$ cat config.mk
export PLATFORM = ihp-sg13g2
export DESIGN_NAME = misc_issue_ctrl
export DESIGN_NICKNAME = d
export VERILOG_FILES = /design/src/rtl/misc_issue_ctrl_pkg.sv /design/src/rtl/misc_iq_wake_cmp.sv /design/src/rtl/misc_issue_ctrl.sv
export SDC_FILE = /design/constraint.sdc
export NUM_CORES = 1
export LEC_CHECK = 0
export BUFFER_PORTS_ARGS = -buffer_cell sg13g2_buf_4
export CAP_MARGIN = 10
export CORE_ASPECT_RATIO = 1.25
export CORE_MARGIN = 18
export CORE_UTILIZATION = 55
export DETAILED_ROUTE_END_ITERATION = 6
export PLACE_DENSITY = 0.78
export SLEW_MARGIN = 15
export SYNTH_ARGS = -nofsm -noshare
export SYNTH_HDL_FRONTEND = slang
export SYNTH_SLANG_ARGS = --single-unit
export TNS_END_PERCENT = 20
$ cat constraint.sdc
create_clock -name clk -period 3.5 [get_ports clk]
set_input_delay 0.35 -clock clk [delete_from_list [all_inputs] [get_ports clk]]
set_output_delay 0.35 -clock clk [all_outputs]
set_load 0.1 [all_outputs]
$ cat src/rtl/misc_issue_ctrl_pkg.sv
// Shared types for the misc-pipe issue controller.
package misc_issue_ctrl_pkg;

    localparam int unsigned NUM_SRC = 2;

    typedef enum logic {
        MISC_IQ_RUN      = 1'b0,
        MISC_IQ_WAIT_CMT = 1'b1
    } misc_iq_state_e;

endpackage

$ cat src/rtl/misc_iq_wake_cmp.sv
// One source tag against every wakeup broadcast port.
// Pure combinational, no state; hit is the OR over all valid matching ports.
module misc_iq_wake_cmp
    import misc_issue_ctrl_pkg::*;
#(
    parameter int PREG_W = 6,
    parameter int WAKE_N = 4
) (
    input  logic [PREG_W-1:0]        tag,
    input  logic [WAKE_N-1:0]        wake_valid,
    input  logic [WAKE_N*PREG_W-1:0] wake_preg,
    output logic                     hit
);

    always_comb begin
        hit = 1'b0;
        for (int k = 0; k < WAKE_N; k++) begin
            if (wake_valid[k] && (wake_preg[k*PREG_W +: PREG_W] == tag)) begin
                hit = 1'b1;
            end
        end
    end

endmodule

$ cat src/rtl/misc_issue_ctrl.sv
// In-order issue queue for the misc pipe; priv ops serialise until they commit.
// Latency: dispatch to issue is one cycle minimum; wakeups apply the cycle after broadcast.
// Backpressure: disp_ready_o drops on registered full; issue holds the head while issue_ready_i=0.
module misc_issue_ctrl
    import misc_issue_ctrl_pkg::*;
#(
    parameter int DEPTH     = 4,
    parameter int PAYLOAD_W = 128,
    parameter int PREG_W    = 6,
    parameter int ROB_W     = 6,
    parameter int WAKE_N    = 4
) (
    input  logic                        clk,
    input  logic                        rst,
    input  logic                        flush_i,
    input  logic                        disp_valid_i,
    output logic                        disp_ready_o,
    input  logic [PAYLOAD_W-1:0]        disp_payload_i,
    input  logic                        disp_priv_i,
    input  logic [ROB_W-1:0]            disp_rob_idx_i,
    input  logic [2*PREG_W-1:0]         disp_psrc_i,
    input  logic [1:0]                  disp_src_rdy_i,
    input  logic [WAKE_N-1:0]           wake_valid_i,
    input  logic [WAKE_N*PREG_W-1:0]    wake_preg_i,
    input  logic [ROB_W-1:0]            rob_head_i,
    input  logic                        priv_done_i,
    output logic                        issue_valid_o,
    output logic [PAYLOAD_W-1:0]        issue_payload_o,
    input  logic                        issue_ready_i,
    output logic [$clog2(DEPTH):0]      count_o
);

    localparam int IDX_W = $clog2(DEPTH);
    localparam int PTR_W = IDX_W + 1;

    typedef struct packed {
        logic                           valid;
        logic                           priv;
        logic [ROB_W-1:0]               rob_idx;
        logic [NUM_SRC-1:0][PREG_W-1:0] psrc;
        logic [NUM_SRC-1:0]             rdy;
        logic [PAYLOAD_W-1:0]           payload;
    } misc_iq_entry_t;

    misc_iq_entry_t                   entry_q [DEPTH];
    misc_iq_entry_t                   head_ent;
    misc_iq_entry_t                   disp_ent;
    logic [PTR_W-1:0]                 head_ptr;
    logic [PTR_W-1:0]                 tail_ptr;
    misc_iq_state_e                   state;
    logic                             full;
    logic                             empty;
    logic                             disp_fire;
    logic                             issue_fire;
    logic                             head_priv_ok;
    logic [DEPTH-1:0][NUM_SRC-1:0]    ent_wake_hit;
    logic [NUM_SRC-1:0]               disp_wake_hit;

    // Wake comparators: two per entry plus two for the op being dispatched this cycle.
    for (genvar e = 0; e < DEPTH; e++) begin : g_ent
        for (genvar s = 0; s < NUM_SRC; s++) begin : g_src
            misc_iq_wake_cmp #(.PREG_W(PREG_W), .WAKE_N(WAKE_N)) u_cmp (
                .tag        (entry_q[e].psrc[s]),
                .wake_valid (wake_valid_i),
                .wake_preg  (wake_preg_i),
                .hit        (ent_wake_hit[e][s])
            );
        end
    end

    for (genvar s = 0; s < NUM_SRC; s++) begin : g_disp
        misc_iq_wake_cmp #(.PREG_W(PREG_W), .WAKE_N(WAKE_N)) u_cmp (
            .tag        (disp_psrc_i[s*PREG_W +: PREG_W]),
            .wake_valid (wake_valid_i),
            .wake_preg  (wake_preg_i),
            .hit        (disp_wake_hit[s])
        );
    end

    assign full  = (head_ptr[IDX_W-1:0] == tail_ptr[IDX_W-1:0]) &&
                   (head_ptr[IDX_W] != tail_ptr[IDX_W]);
    assign empty = (head_ptr == tail_ptr);

    assign head_ent     = entry_q[head_ptr[IDX_W-1:0]];
    assign head_priv_ok = ~head_ent.priv | (head_ent.rob_idx == rob_head_i);

    assign disp_ready_o    = ~full & ~rst & ~flush_i;
    assign issue_valid_o   = ~empty & head_ent.valid & (state == MISC_IQ_RUN) &
                             (&head_ent.rdy) & head_priv_ok & ~flush_i & ~rst;
    assign issue_payload_o = head_ent.payload;
    assign count_o         = tail_ptr - head_ptr;

    assign disp_fire  = disp_valid_i & disp_ready_o;
    assign issue_fire = issue_valid_o & issue_ready_i;

    always_comb begin
        disp_ent         = '0;
        disp_ent.valid   = 1'b1;
        disp_ent.priv    = disp_priv_i;
        disp_ent.rob_idx = disp_rob_idx_i;
        disp_ent.psrc    = disp_psrc_i;
        disp_ent.payload = disp_payload_i;
        for (int s = 0; s < NUM_SRC; s++) begin
            disp_ent.rdy[s] = disp_src_rdy_i[s] |
                              (disp_psrc_i[s*PREG_W +: PREG_W] == '0) |
                              disp_wake_hit[s];
        end
    end

    // Pointers and serialisation state; flush shares the reset path.
    always_ff @(posedge clk) begin
        if (rst || flush_i) begin
            head_ptr <= '0;
            tail_ptr <= '0;
            state    <= MISC_IQ_RUN;
        end else begin
            if (disp_fire) begin
                tail_ptr <= tail_ptr + 1'b1;
            end
            if (issue_fire) begin
                head_ptr <= head_ptr + 1'b1;
            end
            case (state)
                MISC_IQ_RUN: begin
                    if (issue_fire && head_ent.priv) begin
                        state <= MISC_IQ_WAIT_CMT;
                    end
                end
                MISC_IQ_WAIT_CMT: begin
                    if (priv_done_i) begin
                        state <= MISC_IQ_RUN;
                    end
                end
                default: state <= MISC_IQ_RUN;
            endcase
        end
    end

    // Pop and push never target the same slot: that needs both full and empty at once.
    always_ff @(posedge clk) begin
        for (int e = 0; e < DEPTH; e++) begin
            if (rst || flush_i) begin
                entry_q[e].valid <= 1'b0;
            end else begin
                for (int s = 0; s < NUM_SRC; s++) begin
                    if (entry_q[e].valid && ent_wake_hit[e][s]) begin
                        entry_q[e].rdy[s] <= 1'b1;
                    end
                end
                if (issue_fire && (head_ptr[IDX_W-1:0] == IDX_W'(e))) begin
                    entry_q[e].valid <= 1'b0;
                end
                if (disp_fire && (tail_ptr[IDX_W-1:0] == IDX_W'(e))) begin
                    entry_q[e] <= disp_ent;
                end
            end
        end
    end

    a_count_bound: assert property (@(posedge clk) disable iff (rst)
        count_o <= ($clog2(DEPTH)+1)'(DEPTH));
    a_no_issue_in_wait: assert property (@(posedge clk) disable iff (rst)
        (state == MISC_IQ_WAIT_CMT) |-> !issue_valid_o);

endmodule
# Word level (Yosys, flattened, before mapping)

Memory sizes are Yosys's and may differ from the RTL's. A register that Yosys moved wholly into a read port is not among the register bits.
Index checks and enable logic that the tools add are counted.

$mul: 0
$add $sub $neg: 3
Reductions and logical operators: 64
$lt $le $gt $ge: 0
Div/mod/pow operators: 0
Shift operators: 0
Equal/unequal tests: 50
Bitwise logic cells: 37
Mux-type cells: 111

Operators by type and width:

| cell                                                | count |
|---|---|
| equality test 6 bit                                 | 41 |
| two-way mux 1 bit                                   | 108 |
| logical AND 1 bit                                   | 58 |
| OR 1 bit                                            | 21 |
| logical NOT 6 bit                                   | 2 |
| AND 1 bit                                           | 10 |
| equality test 2 bit, second input constant          | 4 |
| adder 3 x 1 -> 3 bit, second input constant         | 2 |
| inverter 1 bit                                      | 6 |
| equality test 2 x 1 -> 1 bit, second input constant | 2 |
| logical NOT 2 bit                                   | 2 |
| two-way mux 2 bit                                   | 2 |
| equality test 3 bit                                 | 1 |
| subtractor 3 bit                                    | 1 |
| equality test 2 bit                                 | 1 |
| case mux 1 bit (2 select lines)                     | 1 |
| AND reduction 2 bit                                 | 1 |
| logical OR 1 bit                                    | 1 |
| != test 1 bit                                       | 1 |

Bits in latches: 0
RAM bits: 600
Register bits: 7
Memories kept: 1
Bits in read-only memories: 0
Output and inout port bits: 133

Memory list:

| name    | depth | width | rd ports | clocked after memory_dff | wr ports | RTL line              | source |
|---|---|---|---|---|---|---|---|
| entry_q | 4     | 150   | 5        | 1                        | 4        | misc_issue_ctrl.sv:45 | `misc_iq_entry_t entry_q [DEPTH];` |

# Logic depth before layout (Yosys ltp)

Gate-level depths: netlist of the first run.

Word-level depth: 15
Gate-level depth with buffers: 11
Gate-level depth less buffers: 6

# Hierarchy

Synthesis of the first run repeated with hierarchy kept, for this count alone.

Cells, all modules: 1913
Area total of the unflattened synthesis: 54092.7 sq um

By module, submodules not included:

| module           | cells each | instances | area each (sq um) |
|---|---|---|---|
| misc_issue_ctrl  | 1583       | 1         | 49593.0 |
| misc_iq_wake_cmp | 33         | 10        | 450.0 |

# Worst setup path after synthesis of the first run

OpenSTA, ideal clock, no wires.

Path kind: register to output
Start point: register tail_ptr[0]
End point: output disp_ready_o
Data required time: 3150 ps
Path slack: 1268 ps
Stages on the path, launching flop included: 5
Path buffers: 1
Arrival: 1882 ps
Cells stage by stage: dfrbpq_1 -> buf_16 -> xor2_1 -> nor3_2 -> nor2_1

Longest elaborated chain between the ends: 5

Ends and longest elaborated chain:

| what                   | RTL line               | source |
|---|---|---|
| from (decl)            | misc_issue_ctrl.sv:49  | `logic [PTR_W-1:0] tail_ptr;` |
| from (signal assigned) | misc_issue_ctrl.sv:118 | `tail_ptr <= tail_ptr + 1'b1;` |
| equality test 2 bit    | misc_issue_ctrl.sv:80  | `assign full = (head_ptr[IDX_W-1:0] == tail_ptr[IDX_W-1:0]) &&` |
| logical AND 1 bit      | misc_issue_ctrl.sv:80  |  |
| inverter 1 bit         | misc_issue_ctrl.sv:87  | `assign disp_ready_o = ~full & ~rst & ~flush_i;` |
| AND 1 bit (2 in a row) | misc_issue_ctrl.sv:87  |  |
| to (decl)              | misc_issue_ctrl.sv:17  | `output logic disp_ready_o,` |

Every way passes these cells.

==> metrics.txt, run 1 <==
status complete, but fails checks; failing checks max-fanout violations; CTS resizes 0; Fin. Hold Viols 0; Initial Utilization 0.556; unrepaired setup endpoints after global routing no; CP required between 3 and 4 ns; Crit path buffers/inverters 5; Syn-to-layout area delta 22.7%; Worst-Skew Late Latency between 0.3 and 0.4 ns; number of global-route vias before repair 19,900; sequential fraction of the synthesis area 0.552; Layout Skew 0.0126 ns; largest net degree at the start of global routing 17; CTS clk-pin slew, worst paths 0.02 ns; CP peak stage delay 0.35 ns; Final Setup Violations 0; placed cell count 2,904; Port Buffers 321; CP Class flip-flop to primary output; routability cong. 0.559; cts hold-fix bufs 0; Die Y 387 um; DR vias/cell 5.94; Max Slew Vio Count 0; Primary FF master, synth dfrbpq_1; setup TNS 0 ns; global routing usage on Metal2 0.250; Slew HR 0.824; grt Metal3 use 0.183; IO Pins 322; DR vias 17,800; CTS root buf buf_16; post-synthesis register bit count 609; Metal4 global-route usage 0.00110; global route overflow 0; nets 3,189; Non-Filler Instances 3,003; CTS tree done; Worst setup EP type primary output; core area ~0.1 mm2; full die area 0.122 mm2; post-synthesis cell count 1,989; Overall Global Routing Usage 0.107; initial drt markers 780; mapped cell area 0.0541 mm2; slowest stage cell on the critical path buf_1; fin crit share 0.757; Final min period between 2 and 3 ns; Pwr Density 300 mW/mm2; Fmax 0.377 GHz; die width between 300 and 400 um; clk sinks 609; row count 92; Final HPWL DP 78,600 um; TAP cells 0; clk buf depth 3; ant diodes 0; Syn Area/Cell approximately 27 um2; share of layout cells above drive strength 1 0.145; post-synth cell types 33; DRC Markers 0; maximum VDD drop 0.00456 V; WHS 0.224 ns; Leak 2480 nW; Worst Hold Class input port to flip-flop; DR WL/cell about 34 um; Startpoint Class flip-flop; antenna-violating nets left 0; critical path arrival 2.30 ns; max-fanout violation count 1; most frequent cells in the layout dfrbpq_1 (609), tiehi (609), mux2_1 (588), buf_4 (322), buf_1 (187); first-pass GRT wire length 153,000 um; initial antenna violation count 0; cts bufs inserted 94; post-CTS setup buffers 0; H-tree depth 4; crit path cell chain buf_1, buf_1, buf_1, buf_1, mux4_1, buf_4; DRT Pass-1 Iters 5; GRT busiest layer Metal2; Yosys warnings 1; Worst Max-Slew Pin Slew about 0.44 ns; CP top delay family buffers and inverters; WL final 102,000 um; Crit Path Max Fanout 8; max cap viols 0; most numerous cell on the critical path buf_1
synthesized netlist by cell type (2+ instances only):
cell,instances,area share
or4_1,11,0.0030
nor2b_1,2,0.00034
a21oi_1,19,0.0032
mux4_1,135,0.095
nand2_1,9,0.0012
nand3_1,3,0.00050
xnor2_1,130,0.035
nor2_2,2,0.00040
and2_1,13,0.0022
nor2_1,13,0.0017
mux2_2,2,0.00074
inv_1,7,0.00070
dfrbpq_1,609,0.55
buf_8,54,0.024
nor3_2,2,0.00060
a21o_1,4,0.00094
a221oi_1,2,0.00054
xor2_1,124,0.033
o21ai_1,11,0.0018
buf_2,34,0.0057
nand4_1,46,0.0093
nor4_2,3,0.0012
nor4_1,40,0.0081
nand2b_1,3,0.00050
buf_4,25,0.0067
mux2_1,588,0.20
buf_16,2,0.0017
buf_1,91,0.012
per-layer routing:
layer,wire length (um),share of wire
Metal3,48600,0.48
Metal5,0,0
Metal4,1490,0.015
Metal2,52000,0.51
cells by family (layout without fill, tap and decap cells):
logic type / count (synthesis) / after routing / share of synthesized area
other: 1 / 609 / 0.000134
AND/OR/NAND/NOR: 151 / 151 / 0.0297
buffers and inverters: 213 / 619 / 0.0506
XOR/XNOR: 254 / 254 / 0.0682
flip-flops: 609 / 609 / 0.552
AO/OA/AOI/OAI: 36 / 36 / 0.00651
multiplexers: 725 / 725 / 0.293
flip-flops by register name, indices dropped and copies added (netlist names), named ones only:
name,count
entry_q,600
head_ptr,3
state,1
tail_ptr,3
area by class of cell:
type | count | area (um2)
inverter | 7 | 38.1
timing repair buffer | 513 | 6080
sequential | 609 | 29800
fill | 3977 | 31000
clock inverter | 1 | 5.44
clock buffer | 98 | 4450
tie | 609 | 4420
multi-input combinational | 1166 | 21500
power by group:
group | total, mW | switching, mW | internal [mW]
registers | 10.8 | 0.358 | 10.5
logic | 2.95 | 1.74 | 1.21
clock network | 6.11 | 2.05 | 4.06
path summary, 6_finish.rpt:
check | from | end | slack [ns] | cells past startpoint
max | flip-flop | issue_payload_o[16] | 0.85 | 6
min | disp_payload_i[71] | entry_q[3][71]$_DFFE_PP_ | 0.22 | 2
max reg2reg | head_ptr[1]$_SDFFE_PP0P_ | entry_q[1][68]$_DFFE_PP_ | 1.28 | 8
min reg2reg | state$_SDFF_PP0_ | state$_SDFF_PP0_ | 0.31 | 2
worst register-to-register path, stage by stage, from the launching register on:
cell	delay [ns]
dfrbpq_1	0.28
xor2_1	0.26
nor3_2	0.13
or4_1	0.24
nor2_2	0.26
buf_8	0.16
buf_1	0.24
buf_1	0.32
mux2_1	0.23
per-stage QoR:
step	worst slack, ns	power [mW]	util	area [um2]
floorplan	1.27	13.0	-	58500
global placement	1.22	13.8	0.636	61900
detailed placement	1.16	13.9	0.636	61900
CTS	0.782	20.0	0.682	66300
global route	0.685	20.4	0.682	66300
finish	0.851	19.9	0.682	66300
Power figures use the tool's default switching activity.
==> run 2, diff against run 1 <==
Settings changed: CORE_UTILIZATION 55 to 53.
Clock period 3.5 ns to 2.35 ns, I/O delays scaled along.
==> run 2 against run 1 <==
Against the previous run:
- the run still ends with max-fanout violations unresolved
- combinational power up 53%
- flip-flop and latch count unchanged
- via count up 2.5%
- largest power group unchanged
- largest cell class unchanged
==> metrics.txt, run 2 (synthesis results as in run 1) <==
status complete, but fails checks; failing checks max-fanout violations; finished layout cell area 0.0678 mm2 (+2.2%); wire length on Metal4 1870 um (+26%); clk sinks 609 (unchanged); Slew HR 0.816 (-0.00803); Final HPWL DP 80,400 um (+2.3%); WL final 107,000 um (+4.5%); DRC Markers 0 (unchanged); CTS clk-pin slew, worst paths 0.02 ns (about the same); Worst-Skew Late Latency 0.35 ns (+0.02 ns); row count 94 (+2.2%); Largest register FFs 600 (unchanged); DR WL/cell 34.6 um (+1.8%); Crit Path Max Fanout 8 (unchanged); routability cong. 0.579 (+3.6%); commonest non-fill, non-tap cell in the layout tiehi; Layout Skew 0.0336 ns (+0.0210 ns); max-fanout violation count 1 (unchanged); nets 3,267 (+2.4%); TAP cells 0 (unchanged); IO Pins 322 (unchanged); Cell Area, Placed 0.0623 mm2 (+0.62%); initial antenna violation count 0 (unchanged); clk buf depth 3 (unchanged); DRT Metal2 WL 55,400 um (+6.6%); Syn-to-layout area delta 25.3%; max cap viols 0 (unchanged); Worst setup EP type primary output; Pwr Density 440 mW/mm2 (+47%); CP Class flip-flop to primary output; fin crit share 0.900; global route overflow 0 (unchanged); HP Start disp_payload_i[78]; Startpoint Class flip-flop; unrepaired setup endpoints after global routing no; number of global-route vias before repair 20,100 (+1.1%); cts bufs inserted 94 (unchanged); Die Y 393 um (+1.7%); CP required 2.12 ns (-1.03 ns); antenna-violating nets left 0 (unchanged); DR vias 18,300 (+2.5%); full die area 0.126 mm2 (+3.4%); Max Slew Vio Count 0 (unchanged); largest net degree at the start of global routing 17 (unchanged); biggest regs entry_q (600), head_ptr (3), tail_ptr (3); setup TNS 0 ns (unchanged); most frequent cells in the layout tiehi (609), dfrbpq_1 (607), mux2_1 (588), buf_4 (331), buf_1 (137); Final min period about 2.1 ns; Reg2Reg Setup Slack 0.33 ns (-0.95 ns); H-tree depth 4 (unchanged); CTS tree done; Worst Hold Class input port to flip-flop; initial drt markers 773 (-0.90%); Overall Global Routing Usage 0.108 (+0.00112); Leak 2660 nW (+7.2%); critical path arrival 1.88 ns (-0.42 ns); core area 0.101 mm2 (+4.1%); DRT Pass-1 Iters 5 (unchanged); Detail Route Metal3 WL 49,300 um (+1.5%); share of layout cells above drive strength 1 0.163 (+0.0184); die width 322 um (+1.7%); Reg with most FFs entry_q; Final Setup Violations 0 (unchanged); Final WS setup 0.235 ns (-0.615 ns); Port Buffers 321 (unchanged); Crit Reg-Reg Startpoint head_ptr[0]$_SDFFE_PP0P_; DR vias/cell 5.93 (about the same); CTS root buf buf_16; Worst Max-Slew Pin Slew 0.462 ns (+0.0201 ns); maximum VDD drop 0.0110 V (+140%); Fin. Hold Viols 0 (unchanged); first-pass GRT wire length 158,000 um (+3.4%); Fmax 0.473 GHz; dpl ws 0.147 ns (-1.01 ns); Initial Utilization 0.534 (-0.0219); ant diodes 0 (unchanged)
-- run 2: power by group --
part | switching, mW | internal [mW] | total, mW
clock network | 3.10 | 6.05 | 9.16
logic | 2.63 | 1.86 | 4.50
registers | 0.540 | 15.6 | 16.2
-- run 2: path summary, 6_finish.rpt --
check                                                endpoint  cells after the start
worst max-delay path                      issue_payload_o[75]                      5
worst min-delay path                 entry_q[2][78]$_DFFE_PP_                      2
worst max register to register       entry_q[3][12]$_DFFE_PP_                      8
worst min register to register  entry_q[3][129]$_SDFFCE_PN1P_                      2
-- run 2: stage by stage --
step / utilization / std cells / hold WS [ns] / power, mW
6_report: 0.669 / 3081 / 0.101 / 29.8
3_3_place_gp: 0.614 / 2917 / 0.295 / 20.5
3_5_place_dp: 0.615 / 2918 / 0.304 / 20.7
2_1_floorplan: - / 2597 / 0.275 / 19.3
5_1_grt: 0.669 / 3081 / 0.00159 / 30.6
4_1_cts: 0.659 / 3017 / 0.0266 / 29.8
-- run 2: critical path: stages (launching register included) --
cell and delay, ns:
dfrbpq_2 0.29, buf_2 0.22, buf_1 0.27, buf_1 0.26
mux4_1 0.32, buf_4 0.16
-- run 2: final cells by class --
type	count	area [um2]
fill	4278	33500
sequential	609	29800
multi-input combinational	1166	21500
timing repair buffer	591	7520
clock buffer	98	4450
tie	609	4420
inverter	7	38.1
clock inverter	1	5.44
-- run 2: metal layers --
metal | vias to the layer above | part of all wire | track usage
Metal3 | 275 | 0.46 | 0.183
Metal2 | 8582 | 0.52 | 0.256
Metal5 | - | 0.000038 | 0
Metal1 | 9417 | - | -
Metal4 | 2 | 0.018 | 0.00154
-- run 2: what timing repair did --
item	CTS	global route
hold buffers	0	62
pin swaps	0	1
endpoints found under the setup margin	53	103
gates resized for setup	8	7
setup buffers	0	2
hold endpoints to repair	0	224
==> run 3, diff against run 2 <==
Settings changed: CORE_UTILIZATION 53 to 45, PLACE_DENSITY 0.78 to 0.68.
==> run 3 against run 2 <==
Against the previous run:
- worst setup slack lost 0.070 ns
- register-to-register slack gained 0.06 ns
- the flow still finishes with violations (max-fanout violations)
- count of clock-buffer cells in the layout did not move
- hold slack better by 0.0061 ns
- total power up 0.11%
- critical path depth grew 1
- final cell count grew 0.88%
- first-iteration DRC count is 7.0% lower
- via count is 1.6% lower
- sequential power about the same
- largest cell class unchanged
==> metrics.txt, run 3 (synthesis results as in run 1) <==
status complete, but fails checks; failing checks max-fanout violations; initial antenna violation count 0 (unchanged); critical path arrival 1.95 ns (+0.07 ns); WL final 108,000 um (+1.7%); Non-Filler Instances 3,108 (+0.88%); total design power 29.8 mW (+0.11%); post-layout util 0.571 (-0.0977); IO Pins 322 (unchanged); Pint 23.6 mW (about the same); clk buf depth 3 (unchanged); crit path cell chain buf_2, buf_2, buf_1, buf_1, mux4_1, buf_4; DRC Markers 0 (unchanged); CP Class flip-flop to primary output; Cell Area, Placed 0.0623 mm2 (about the same); maximum VDD drop 0.00576 V (-48%); Slew HR 0.817 (+0.000954); Net Sw Frac 0.210 (about the same); Final Setup Violations 0 (unchanged); setup TNS 0 ns (unchanged); Worst setup EP type primary output; Clock power frac 0.308 (about the same); ant diodes 0 (unchanged); share of layout cells above drive strength 1 0.162 (-0.00142); Syn-to-layout area delta 26.1%; cts bufs inserted 94 (unchanged); Layout Skew 0.0471 ns (+0.0135 ns); routability cong. 0.570 (-1.5%); dpl ws 0.360 ns (+0.214 ns); placed cell count 2,923 (+0.17%); power share of the sequential group 0.541 (about the same); CTS tree done; DR vias 18,000 (-1.6%); global route overflow 0 (unchanged); number of global-route vias before repair 20,100 (-0.25%); Final WS setup 0.166 ns (-0.0697 ns); Critical Path End issue_payload_o[103]; Initial Utilization 0.453 (-0.0808); FF-to-FF path depth 7 (-1); Reg2Reg Setup Slack 0.39 ns (+0.06 ns); core area 0.119 mm2 (+18%); antenna-violating nets left 0 (unchanged); DR vias/cell 5.78 (-2.5%); CTS clk-pin slew, worst paths 0.03 ns (about the same); max-fanout violation count 1 (unchanged); clk sinks 609 (unchanged); Worst Max-Slew Pin Slew 0.460 ns (-0.00239 ns); CTS root buf buf_16; commonest non-fill, non-tap cell in the layout tiehi; CP peak stage delay 0.32 ns (about the same); CP required 2.12 ns (about the same); initial drt markers 719 (-7.0%); largest net degree at the start of global routing 17 (unchanged); DRT Pass-1 Iters 4 (-1); DR WL/cell 34.9 um (+0.86%); H-tree depth 4 (unchanged); TAP cells 0 (unchanged); Startpoint Class flip-flop; FILL cells 5,824 (+36%); Reg with most FFs entry_q; Port Buffers 321 (unchanged); Final min period 2.18 ns (+0.0697 ns); Largest register FFs 600 (unchanged); Worst-Skew Late Latency 0.36 ns (about the same); fin crit share 0.930 (+0.0296); max cap viols 0 (unchanged); nets 3,294 (+0.83%); Sw Pwr 6.28 mW (+0.17%); Die Y 424 um (+7.7%); Comb power frac 0.151 (about the same); first-pass GRT wire length 161,000 um (+2.0%); Leak 3740 nW (+41%); Pwr Density 438 mW/mm2 (-0.51%); Final HPWL DP 82,800 um (+3.1%); finished layout cell area 0.0682 mm2 (+0.63%); die width 346 um (+7.6%); WHS 0.107 ns (+0.00612 ns); most frequent cells in the layout tiehi (609), dfrbpq_1 (608), mux2_1 (588), buf_4 (338), buf_1 (141); Crit Path Max Fanout 8 (unchanged); unrepaired setup endpoints after global routing no; Fmax 0.458 GHz (-3.2%); biggest regs entry_q (600), head_ptr (3), tail_ptr (3); slowest stage cell on the critical path dfrbpq_1; Worst Hold Class input port to flip-flop; Overall Global Routing Usage 0.0957 (-0.0127); Fin. Hold Viols 0 (unchanged); Crit Reg-Reg Startpoint head_ptr[1]$_SDFFE_PP0P_; RR Endpoint entry_q[1][53]$_DFFE_PP_; row count 102 (+8.5%); full die area 0.147 mm2 (+16%); Max Slew Vio Count 0 (unchanged)
==> run 3: cell count changes in the layout (fill, tap and decap cells not counted), sizes merged <==
cell / change
dlygate4sd3: +24
buf: +3
==> run 3: final cells by class <==
cell class	count	area [um2]	share of cell area
Tie cell	609	4420	0.0648
Timing Repair Buffer	618	7950	0.117
Clock buffer	98	4450	0.0652
Multi-Input combinational cell	1166	21500	0.315
Inverter	7	38.1	0.000559
Clock inverter	1	5.44	0.0000798
Sequential cell	609	29800	0.438
==> run 3: power groups by stage <==
stage,clock (mW),combinational (mW),sequential (mW)
after detailed placement,0,4.41,16.3
after global placement,0,4.37,16.2
after CTS,9.29,4.44,16.2
after global routing,9.69,4.76,16.2
final,9.18,4.52,16.1
after floorplan,0,3.38,16.0
==> run 3: repair_timing <==
| action | in CTS | in global routing |
|---|---|---|
| endpoints found under the hold margin | 3 | 294 |
| setup endpoints to repair | 0 | 98 |
| hold buffers | 3 | 83 |
| setup buffers | 0 | 0 |
| resized for setup | 0 | 10 |
==> run 3: layer usage <==
metal | GRT usage | wire (um)
Metal2 | 0.223 | 55600
Metal5 | 0 | 0
Metal3 | 0.165 | 51600
Metal4 | 0.000261 | 1230
==> run 3: critical path, delay by kind of cell (launching register included) <==
kind / cells / cell delay, ns
buffers and inverters: 5 / 1.10
muxes: 1 / 0.21
DFF: 1 / 0.32
==> run 3: how the worst min path moves through the flow <==
stage / from / end / slack, ns / cells past startpoint
detailed placement: state$_SDFF_PP0_ / state$_SDFF_PP0_ / 0.30 / 2
global route: disp_payload_i[35] / entry_q[2][35]$_DFFE_PP_ / 0.0004 / 2
floorplan: state$_SDFF_PP0_ / state$_SDFF_PP0_ / 0.28 / 2
finish: disp_payload_i[70] / entry_q[0][70]$_DFFE_PP_ / 0.11 / 2
global placement: state$_SDFF_PP0_ / state$_SDFF_PP0_ / 0.29 / 2
CTS: disp_payload_i[23] / entry_q[0][23]$_DFFE_PP_ / 0.0005 / 2
